[config.mk]
export PLATFORM = ihp-sg13g2
export DESIGN_NAME = universal_shift_reg
export DESIGN_NICKNAME = d
export VERILOG_FILES = /design/src/rtl/universal_shift_reg.sv
export SDC_FILE = /design/constraint.sdc
export NUM_CORES = 1
export LEC_CHECK = 0
export CAP_MARGIN = 20
export CORE_MARGIN = 20
export CORE_UTILIZATION = 51
export CTS_BUF_LIST = sg13g2_buf_16
export CTS_CLUSTER_SIZE = 6
export DETAILED_ROUTE_END_ITERATION = 8
export DONT_BUFFER_PORTS = 1
export HOLD_SLACK_MARGIN = 0.05
export PLACE_DENSITY = 0.78
export REMOVE_ABC_BUFFERS = 1
export SLEW_MARGIN = 20
export SYNTH_ARGS = -nofsm -noshare
export SYNTH_HDL_FRONTEND = slang
export SYNTH_SLANG_ARGS = --single-unit
[constraint.sdc]
create_clock -name clk -period 1.05 [get_ports clk]
set_input_delay 0.0525 -clock clk [delete_from_list [all_inputs] [get_ports clk]]
set_output_delay 0.0525 -clock clk [all_outputs]
set_load 0.005 [all_outputs]
[src/rtl/universal_shift_reg.sv]
// rtl/universal_shift_reg.sv - parametrised universal shift register with FSM-controlled burst shifting
// Optional macro USR_ROTATE_EN adds a rotate input that recirculates the outgoing bit on shifts.
module universal_shift_reg #(
   parameter  int WIDTH = 8,
   localparam int CNT_W = $clog2(WIDTH + 1)
) (
   input  logic             clk,
   input  logic             reset,
`ifdef USR_ROTATE_EN
   input  logic             rotate,
`endif
   input  logic             en,
   input  logic [1:0]       mode,
   input  logic [WIDTH-1:0] din,
   input  logic             sin_l,
   input  logic             sin_r,
   input  logic             start,
   input  logic [CNT_W-1:0] shamt,
   output logic [WIDTH-1:0] dout,
   output logic             sout_r,
   output logic             sout_l,
   output logic             busy,
   output logic             done
);

   localparam logic [1:0]       MODE_HOLD = 2'b00;
   localparam logic [1:0]       MODE_SHR  = 2'b01;
   localparam logic [1:0]       MODE_SHL  = 2'b10;
   localparam logic [1:0]       MODE_LOAD = 2'b11;
   localparam logic [CNT_W-1:0] CNT_MAX   = CNT_W'(WIDTH);
   localparam logic [CNT_W-1:0] CNT_ONE   = CNT_W'(1);

   typedef enum logic {
      IDLE  = 1'b0,
      SHIFT = 1'b1
   } state_t;

   state_t           state_q, state_d;
   logic [WIDTH-1:0] q_q, q_d;
   logic [CNT_W-1:0] cnt_q, cnt_d;
   logic             dir_q, dir_d;
   logic             done_q, done_d;
   logic             rot_sel;
   logic [CNT_W-1:0] shamt_sat;
   logic [WIDTH-1:0] shr_val, shl_val;

`ifdef USR_ROTATE_EN
   logic rot_q, rot_d;
   // A burst keeps the rotate setting captured at its start edge.
   assign rot_sel = (state_q == SHIFT) ? rot_q : rotate;
`else
   assign rot_sel = 1'b0;
`endif

   assign shamt_sat = (shamt > CNT_MAX) ? CNT_MAX : shamt;
   assign shr_val   = {(rot_sel ? q_q[0] : sin_l), q_q[WIDTH-1:1]};
   assign shl_val   = {q_q[WIDTH-2:0], (rot_sel ? q_q[WIDTH-1] : sin_r)};

   always_comb begin
      state_d = state_q;
      q_d     = q_q;
      cnt_d   = cnt_q;
      dir_d   = dir_q;
      done_d  = 1'b0;
`ifdef USR_ROTATE_EN
      rot_d   = rot_q;
`endif
      case (state_q)
         IDLE: begin
            if (start && (mode == MODE_SHR || mode == MODE_SHL)) begin
               dir_d = (mode == MODE_SHL);
               cnt_d = shamt_sat;
`ifdef USR_ROTATE_EN
               rot_d = rotate;
`endif
               if (shamt_sat != '0) state_d = SHIFT;
               else                 done_d  = 1'b1;
            end else begin
               case (mode)
                  MODE_SHR:  q_d = shr_val;
                  MODE_SHL:  q_d = shl_val;
                  MODE_LOAD: q_d = din;
                  MODE_HOLD: q_d = q_q;
                  default:   q_d = q_q;
               endcase
            end
         end
         SHIFT: begin
            q_d   = dir_q ? shl_val : shr_val;
            cnt_d = cnt_q - CNT_ONE;
            if (cnt_q == CNT_ONE) begin
               state_d = IDLE;
               done_d  = 1'b1;
            end
         end
         default: state_d = IDLE;
      endcase
   end

   always_ff @(posedge clk or posedge reset) begin
      if (reset) begin
         state_q <= IDLE;
         q_q     <= '0;
         cnt_q   <= '0;
         dir_q   <= 1'b0;
         done_q  <= 1'b0;
`ifdef USR_ROTATE_EN
         rot_q   <= 1'b0;
`endif
      end else if (en) begin
         state_q <= state_d;
         q_q     <= q_d;
         cnt_q   <= cnt_d;
         dir_q   <= dir_d;
         done_q  <= done_d;
`ifdef USR_ROTATE_EN
         rot_q   <= rot_d;
`endif
      end
   end

   assign dout   = q_q;
   assign sout_r = q_q[0];
   assign sout_l = q_q[WIDTH-1];
   assign busy   = (state_q == SHIFT);
   assign done   = done_q;

endmodule
==> results.txt, run 1 <==
The run finished with clean final reports. The detailed-router iteration count before antenna repair is 4. The total number of vias is about 1100. The share of the clock period used by the worst path after layout came out at between 80% and 90%. The final number of max-transition violations is 0.

Detailed placement finished with a half-perimeter wire length of 3.312 mm. The detailed router's first-iteration violation count came out at between 150 and 200. The maximum level of the CTS H-tree came out at 2. By area the synthesized netlist is led by sg13g2_dfrbpq_1 33%, sg13g2_mux2_1 27%, sg13g2_nand3_1 7.2%. Summed over all layers, the routed wires come to 4.464 mm. The endpoint type of the worst setup path is a flip-flop. The area overhead of the layout relative to synthesis is 7.637%. The first-pass GRT wire length is ~7 mm.

The maximum fanout count along the critical path is 7. At the later pin of the worst-skew pair, clock insertion delay measures between 100 and 150 ps. Measured against its own limit, the worst slew margin works out to between 90 and 100%. The number of buffers between clock root and the deepest sink is 2. Yosys instantiated no cell more often than sg13g2_mux2_1. The post-synthesis instance area came out at ~0.0023 sq mm. For this run the aggregate overflow at the end of global routing stands at 0. The number of placed instances, taps included, is 137.

For this run, the number of Yosys warnings is 1. Cells fill 60.64% of the core in the end. The power density over cell area is 1226 mW/mm^2.

Buffers added to address setup during post-CTS repair amount to 0. The height of the die is 106.5 um. The max-fanout violation count came out at 0. The part of the Yosys area used for sequential elements is 32.56%. In the final layout, the multi-input gates occupy ~0.0013 sq mm. The number of cells in the finished layout apart from fillers is 145. The distinct cell type count after synthesis came out at 29. Summed over its instances, the top area cell type makes up roughly 33% of the synthesized netlist area. The critical path is of the reg2reg type. The number of hold violations in the final report came out at 0. The total of endpoints with negative setup slack in the final report is 0.

The core area came out at 0.004006 sq mm. The die covers ~0.011 sq mm. The fraction of final layout cells with drive strength greater than 1 came out at under 10%. The number of maximum-capacitance constraint violations is 0. The initial antenna violation count is 0.

The initial standard-cell utilization of the core came out at approximately 56%. The area taken by flip-flops and latches is approximately 730 sq um. The analysis attributes to cell leakage a power of 114.4 nW. The antenna diode instance count came out at 0. Across the routed clock network, the largest skew measured is around 2.4 ps. The actual transition at the worst max-transition pin is 199.5 ps. The layout net count came out at ~170. VDD sags by at most ~8 mV. After detailed routing, the number of remaining DRC violations is 0.

The total of flip-flops plus latches after synthesis is 15. The commonest cells after synthesis are 33 x sg13g2_mux2_1, 18 x sg13g2_nand3_1, 15 x sg13g2_dfrbpq_1, 12 x sg13g2_nand2_1, 11 x sg13g2_a22oi_1. Global routing used under 10% of the available tracks across all layers. The peak clock frequency supported by timing is around 1100 MHz. The number of rows created at floorplan is 16. The die is ~110 um wide. The remaining number of nets flagged by the antenna check after routing is 0. STA puts the critical path data required time at around 1100 ps.

The count of clock tree sinks is 15. The clock period minus final worst setup slack is a little under 900 ps. Setup repair after global routing left no endpoint under its margin. The number of placed I/O pins came out at 32.

The synthesized design spends more area on one cell type than any other, namely sg13g2_dfrbpq_1. The number of well taps is 0. The post-cts resize count came out at 0.

The detail-routed net length per standard cell is between 30 and 40 um. The most used flip-flop cell after synthesis is sg13g2_dfrbpq_1. After technology mapping, the gate count stands at roughly 140. The post-detailed-route via-to-cell ratio came out at between 7 and 8.

TritonCTS built the clock tree. The number of global-route vias before repair is 1028. The tree is rooted in a sg13g2_buf_16. For this design, the CTS-stage hold fixing added 2 buffers. The count of fill cells added during filler insertion came out at approximately 210. The pin count of the biggest net entering global routing is 22.

The min-delay analysis places its worst path in the category in2reg. The clock transition at the registers of the reported paths came out at 20 ps. The setup TNS came out at 0 ps. The average size of a mapped cell came out at 16.36 sq um. The number of port buffers is 0.

The number of buffers added by the clock tree synthesis step is 5. The worst path arrival time came out at a little under 900 ps. The kind of launch point of the worst setup path is a flip-flop. Routability-driven placement finished with a final weighted congestion of between 0.5 and 0.6.
[stage by stage]
stage / hold slack, ps / total power [mW] / setup WS [ps] / cell area [sq um]
3_3_place_gp: 152.0 / 2.025 / 218.3 / 2165
2_1_floorplan: 121.4 / 1.862 / 206.3 / 2103
5_1_grt: 55.70 / 3.128 / 83.52 / 2429
4_1_cts: 52.82 / 2.993 / 172.1 / 2429
3_5_place_dp: 139.9 / 2.069 / 173.7 / 2165
6_report: 53.26 / 2.978 / 169.0 / 2429
[registers in the layout, summed over array words and instances (netlist names)]
| name | cells |
|---|---|
| dout | 8 |
| dir_q | 1 |
| busy | 1 |
| done | 1 |
| cnt_q | 4 |
[cell families (layout without fill, tap and decap cells)]
kind of cell	count (synthesis)	count (layout)	share of synthesized area (%)
buffers and inverters	15	22	8.522
and+or+nand+nor	51	51	20.42
AOI/OAI and AO/OA	23	23	11.32
DFF	15	15	32.56
muxes	33	33	26.53
xor gates and xnor gates	1	1	0.6432
[cell usage in the layout, fill, tap and decap left out, drive strengths merged, types with 3 or more instances in the layout]
cell type,count
a21o,4
a22oi,11
buf,13
dfrbpq,15
inv,7
mux2,33
nand2,12
nand3,18
nand4,3
nor2,4
nor2b,6
o21ai,6
[power breakdown]
group / internal, mW / switching (mW)
logic: 0.401 / 0.307
clock network: 0.694 / 0.212
registers: 1.12 / 0.247
[cell type report]
type / count / share of cell area (%)
multi-input combinational: 108 / 54.74
clock buffer: 5 / 9.335
timing repair buffer: 10 / 3.883
inverter: 6 / 1.568
sequential: 15 / 30.25
clock inverter: 1 / 0.2240
[worst max-delay path: stages, from the launching register on]
cell	delay, ps
sg13g2_dfrbpq_1	220
sg13g2_nor2b_2	150
sg13g2_and4_1	240
sg13g2_a22oi_1	100
sg13g2_o21ai_1	40
[path summary, 6_finish.rpt]
kind	startpoint	end	slack (ps)	cells after the start
setup / recovery	busy	cnt_q[2]	170	4
hold / removal	en	done	50	2
setup reg to reg	busy	cnt_q[2]	170	4
hold reg to reg	cnt_q[2]	cnt_q[2]	340	2
max in group asynchronous	reset	done	620	2
min in group asynchronous	reset	dir_q	180	1
[metal layers]
| metal | track usage, % | vias to the layer above | routed length, um |
|---|---|---|---|
| Metal1 | - | 530 | - |
| Metal2 | 15.89 | 501 | 2360 |
| Metal3 | 8.456 | 33 | 1957 |
| Metal4 | 0.04378 | 0 | 146 |
| Metal5 | 0 | - | 0 |
Power figures use the tool's default switching activity.
==> inputs of run 2 (changes only) <==
==> constraint.sdc (replaced) <==
create_clock -name clk -period 0.9 [get_ports clk]
set_input_delay 0.045 -clock clk [delete_from_list [all_inputs] [get_ports clk]]
set_output_delay 0.045 -clock clk [all_outputs]
set_load 0.005 [all_outputs]
==> run 2 against run 1 <==
Against the previous run: clock power increased by 17%; combinational power increased by 24%; hold slack better by 10 ps; sequential power up 16%; flip-flop and latch count unchanged; fmax up 5.1%; count of clock-buffer cells in the layout unchanged; wire length hardly changed; critical path type unchanged; largest power group unchanged.
==> results.txt, run 2 (same netlist as run 1, synthesis figures left out) <==
The run finished with clean final reports. The number of hold violations in the final report is 0 (unchanged). The count of fill cells added during filler insertion is 212 (-0.47%). The post-detailed-route via-to-cell ratio is 7.088 (-3.4%).

The multi-input combinational cell area came out at 0.001334 sq mm (+0.27%). The internal power was 2.603 mW (+18%). The clock transition at the registers of the reported paths is 20 ps (about the same). The number of maximum-capacitance constraint violations was 0 (unchanged).

The number of port buffers came to 0 (unchanged). The latest clock arrival within the worst-skew pair is 130 ps (about the same). The least setup slack across all paths after layout is 61.85 ps (-107.1 ps).

The core area is 0.004006 sq mm (unchanged). The leftover overflow at the end of global routing came out at 0 (unchanged). The pre-CTS worst setup slack is 58.70 ps (-115.0 ps). The setup TNS is 0 ps (unchanged). The worst-case clock skew came to 2.573 ps (+0.2204 ps). The total placed instance area came to 0.002181 sq mm (+0.75%).

The first-pass GRT wire length was 7.099 mm (about the same). The number of design rule violations left after detail routing came out at 0 (unchanged). In this run the worst hold path is classified as in2reg. The worst path arrival time came out at 850 ps (-40 ps).

The terminus of the critical flop-to-flop path is dout[2]. The number of global-route vias before repair came out at 1024 (-0.39%). The weighted congestion reported at the end of routability-driven placement came out at 0.5216 (-0.57%).

The total net switching power came out at 916.1 uW (+19%). The area taken by flip-flops and latches came out at 736.6 sq um (+0.25%). The worst register-to-register path begins at dir_q. The fraction of final layout cells with drive strength greater than 1 came to 10.88% (+2.6 points). The flip-flop count of the largest register after layout came out at 8 (unchanged). The total number of vias is 1042 (-2.1%). The power density over cell area was 1432 mW/mm^2 (+17%).

The remaining number of nets flagged by the antenna check after routing came out at 0 (unchanged). The count of clock tree sinks is 15 (unchanged). The maximum level of the CTS H-tree came out at 2 (unchanged). The height of the die came out at 106.5 um (unchanged). The layout net count is 168 (+1.2%).

The number of well taps is 0 (unchanged). The proportion of power drawn by flip-flops and latches is 45.0% (-0.8 points). The commonest non-fill, non-tap cell in the layout is sg13g2_mux2_1. The maximum fanout count along the critical path is 5 (-2). The detailed router's first-iteration violation count is 77 (-55%). Following the worst setup path forward leads to its endpoint at dout[2]. In the layout the commonest cells are 33 x sg13g2_mux2_1, 18 x sg13g2_nand3_1, 14 x sg13g2_dfrbpq_1. The combined global-route utilization of all metal layers came out at 5.892% (+0.038 points).

The worst setup path is launched from a flip-flop. The slack of the worst reg-to-reg path came out at 60 ps (-110 ps). Tracing the worst setup path back leads to its startpoint at dir_q. The pin count of the biggest net entering global routing is 22 (unchanged). The total of endpoints with negative setup slack in the final report came out at 0 (unchanged). The share of total power in combinational logic came to 24.9% (+1.1 points). In this run the clock root is driven by a sg13g2_buf_16. The clock period minus final worst setup slack is 838.2 ps (-42.88 ps).

The full die area came out at 0.01135 sq mm (unchanged). The initial antenna violation count came out at 0 (unchanged). The detailed-router iteration count before antenna repair is 4 (unchanged).

The clock network fraction of design power came to 30.1% (-0.3 points). The detail-routed net length per standard cell is 30.35 um (-1.4%). The number of placed I/O pins came out at 32 (unchanged). The sum of internal, switching and leakage power is 3.520 mW (+18%). Setup repair after global routing left no endpoint under its margin.

The switching fraction of total power came to 26.03% (+0.28 points). The worst vdd rail ir drop was 4.654 mV (-42%). The share of the clock period used by the worst path after layout is 93.13% (+9.2 points). STA classifies the critical path endpoint as a flip-flop. The horizontal die dimension is 106.5 um (unchanged). The post-route standard cell area excluding fillers is 0.002459 sq mm (+1.2%). The number of buffers added by the clock tree synthesis step came out at 5 (unchanged).

The critical path is of the reg2reg type. The required time at the endpoint of the critical path is 910 ps (-150 ps). The initial standard-cell utilization of the core is 56.34% (unchanged). The peak clock frequency supported by timing came to 1193 MHz (+5.1%). Relative to the synthesized area, the layout overhead comes to 8.923%. The worst max-slew margin expressed relative to the limit is 91.91% (-0.13 points). The actual transition at the worst max-transition pin came out at 202.8 ps (+3.304 ps). The antenna diode instance count came to 0 (unchanged). The final number of max-transition violations is 0 (unchanged). The number of rows created at floorplan came out at 16 (unchanged). The number of buffers between clock root and the deepest sink is 2 (unchanged). The post-CTS setup buffer count was 0 (unchanged). The estimated wirelength of the detail-placed design is 3.354 mm (+1.3%). The total routed wirelength was 4.462 mm (about the same). The max-fanout violation count came out at 0 (unchanged). TritonCTS built the clock tree. The standby leakage power is 112.2 nW (-1.9%). The cell count of the worst reg-to-reg path came out at 4 (unchanged).
[run 2: cell types whose count changed in the layout (fill, tap and decap cells not counted), sizes merged]
cell / change
buf: +2
[run 2: what timing repair did]
item,4_1_cts,5_1_grt
hold endpoints to repair,3,0
setup endpoints to repair,0,10
gates resized for setup,0,4
hold buffers,2,0
[run 2: layer usage]
layer	GRT usage (%)	wire (um)	up-vias	share of wire (%)
Metal1	-	-	537	-
Metal2	15.94	2384	475	53
Metal3	8.555	1948	30	44
Metal4	0.04378	130	0	2.9
Metal5	0	0	-	0
[run 2: per-stage QoR]
stage | util (%) | hold slack (ps) | instances
2_1_floorplan | - | 113.9 | 129
3_3_place_gp | 54.44 | 140.4 | 139
3_5_place_dp | 54.44 | 144.1 | 139
4_1_cts | 61.05 | 56.37 | 147
5_1_grt | 61.37 | 57.17 | 147
6_report | 61.37 | 63.27 | 147
[run 2: layout make-up]
type	count	share of cell area, %
Clock buffer	5	9.225
Clock inverter	1	0.2214
Inverter	6	1.624
Multi-Input combinational cell	108	54.24
Sequential cell	15	29.96
Timing Repair Buffer	12	4.723
[run 2: critical path, cell delays in order, from the launching register on]
cell             delay (ps)
sg13g2_dfrbpq_1         220
sg13g2_buf_4            140
sg13g2_mux2_1           170
sg13g2_a22oi_1          100
sg13g2_nand3_1           90
[run 2: how the worst min path moves through the flow]
stage              from  endpoint  depth (start not counted)
3_5_place_dp         en      busy                          1
4_1_cts        shamt[2]  cnt_q[2]                          2
6_report        mode[1]     dir_q                          2
2_1_floorplan        en      busy                          1
3_3_place_gp         en      busy                          1
5_1_grt        shamt[2]  cnt_q[2]                          2
[run 2: power by group through the flow]
stage | clock network, mW | logic, mW | registers, mW
2_1_floorplan | 0 | 0.667 | 1.51
3_3_place_gp | 0 | 0.811 | 1.58
3_5_place_dp | 0 | 0.845 | 1.59
4_1_cts | 1.07 | 0.860 | 1.59
5_1_grt | 1.10 | 0.958 | 1.64
6_report | 1.06 | 0.876 | 1.58
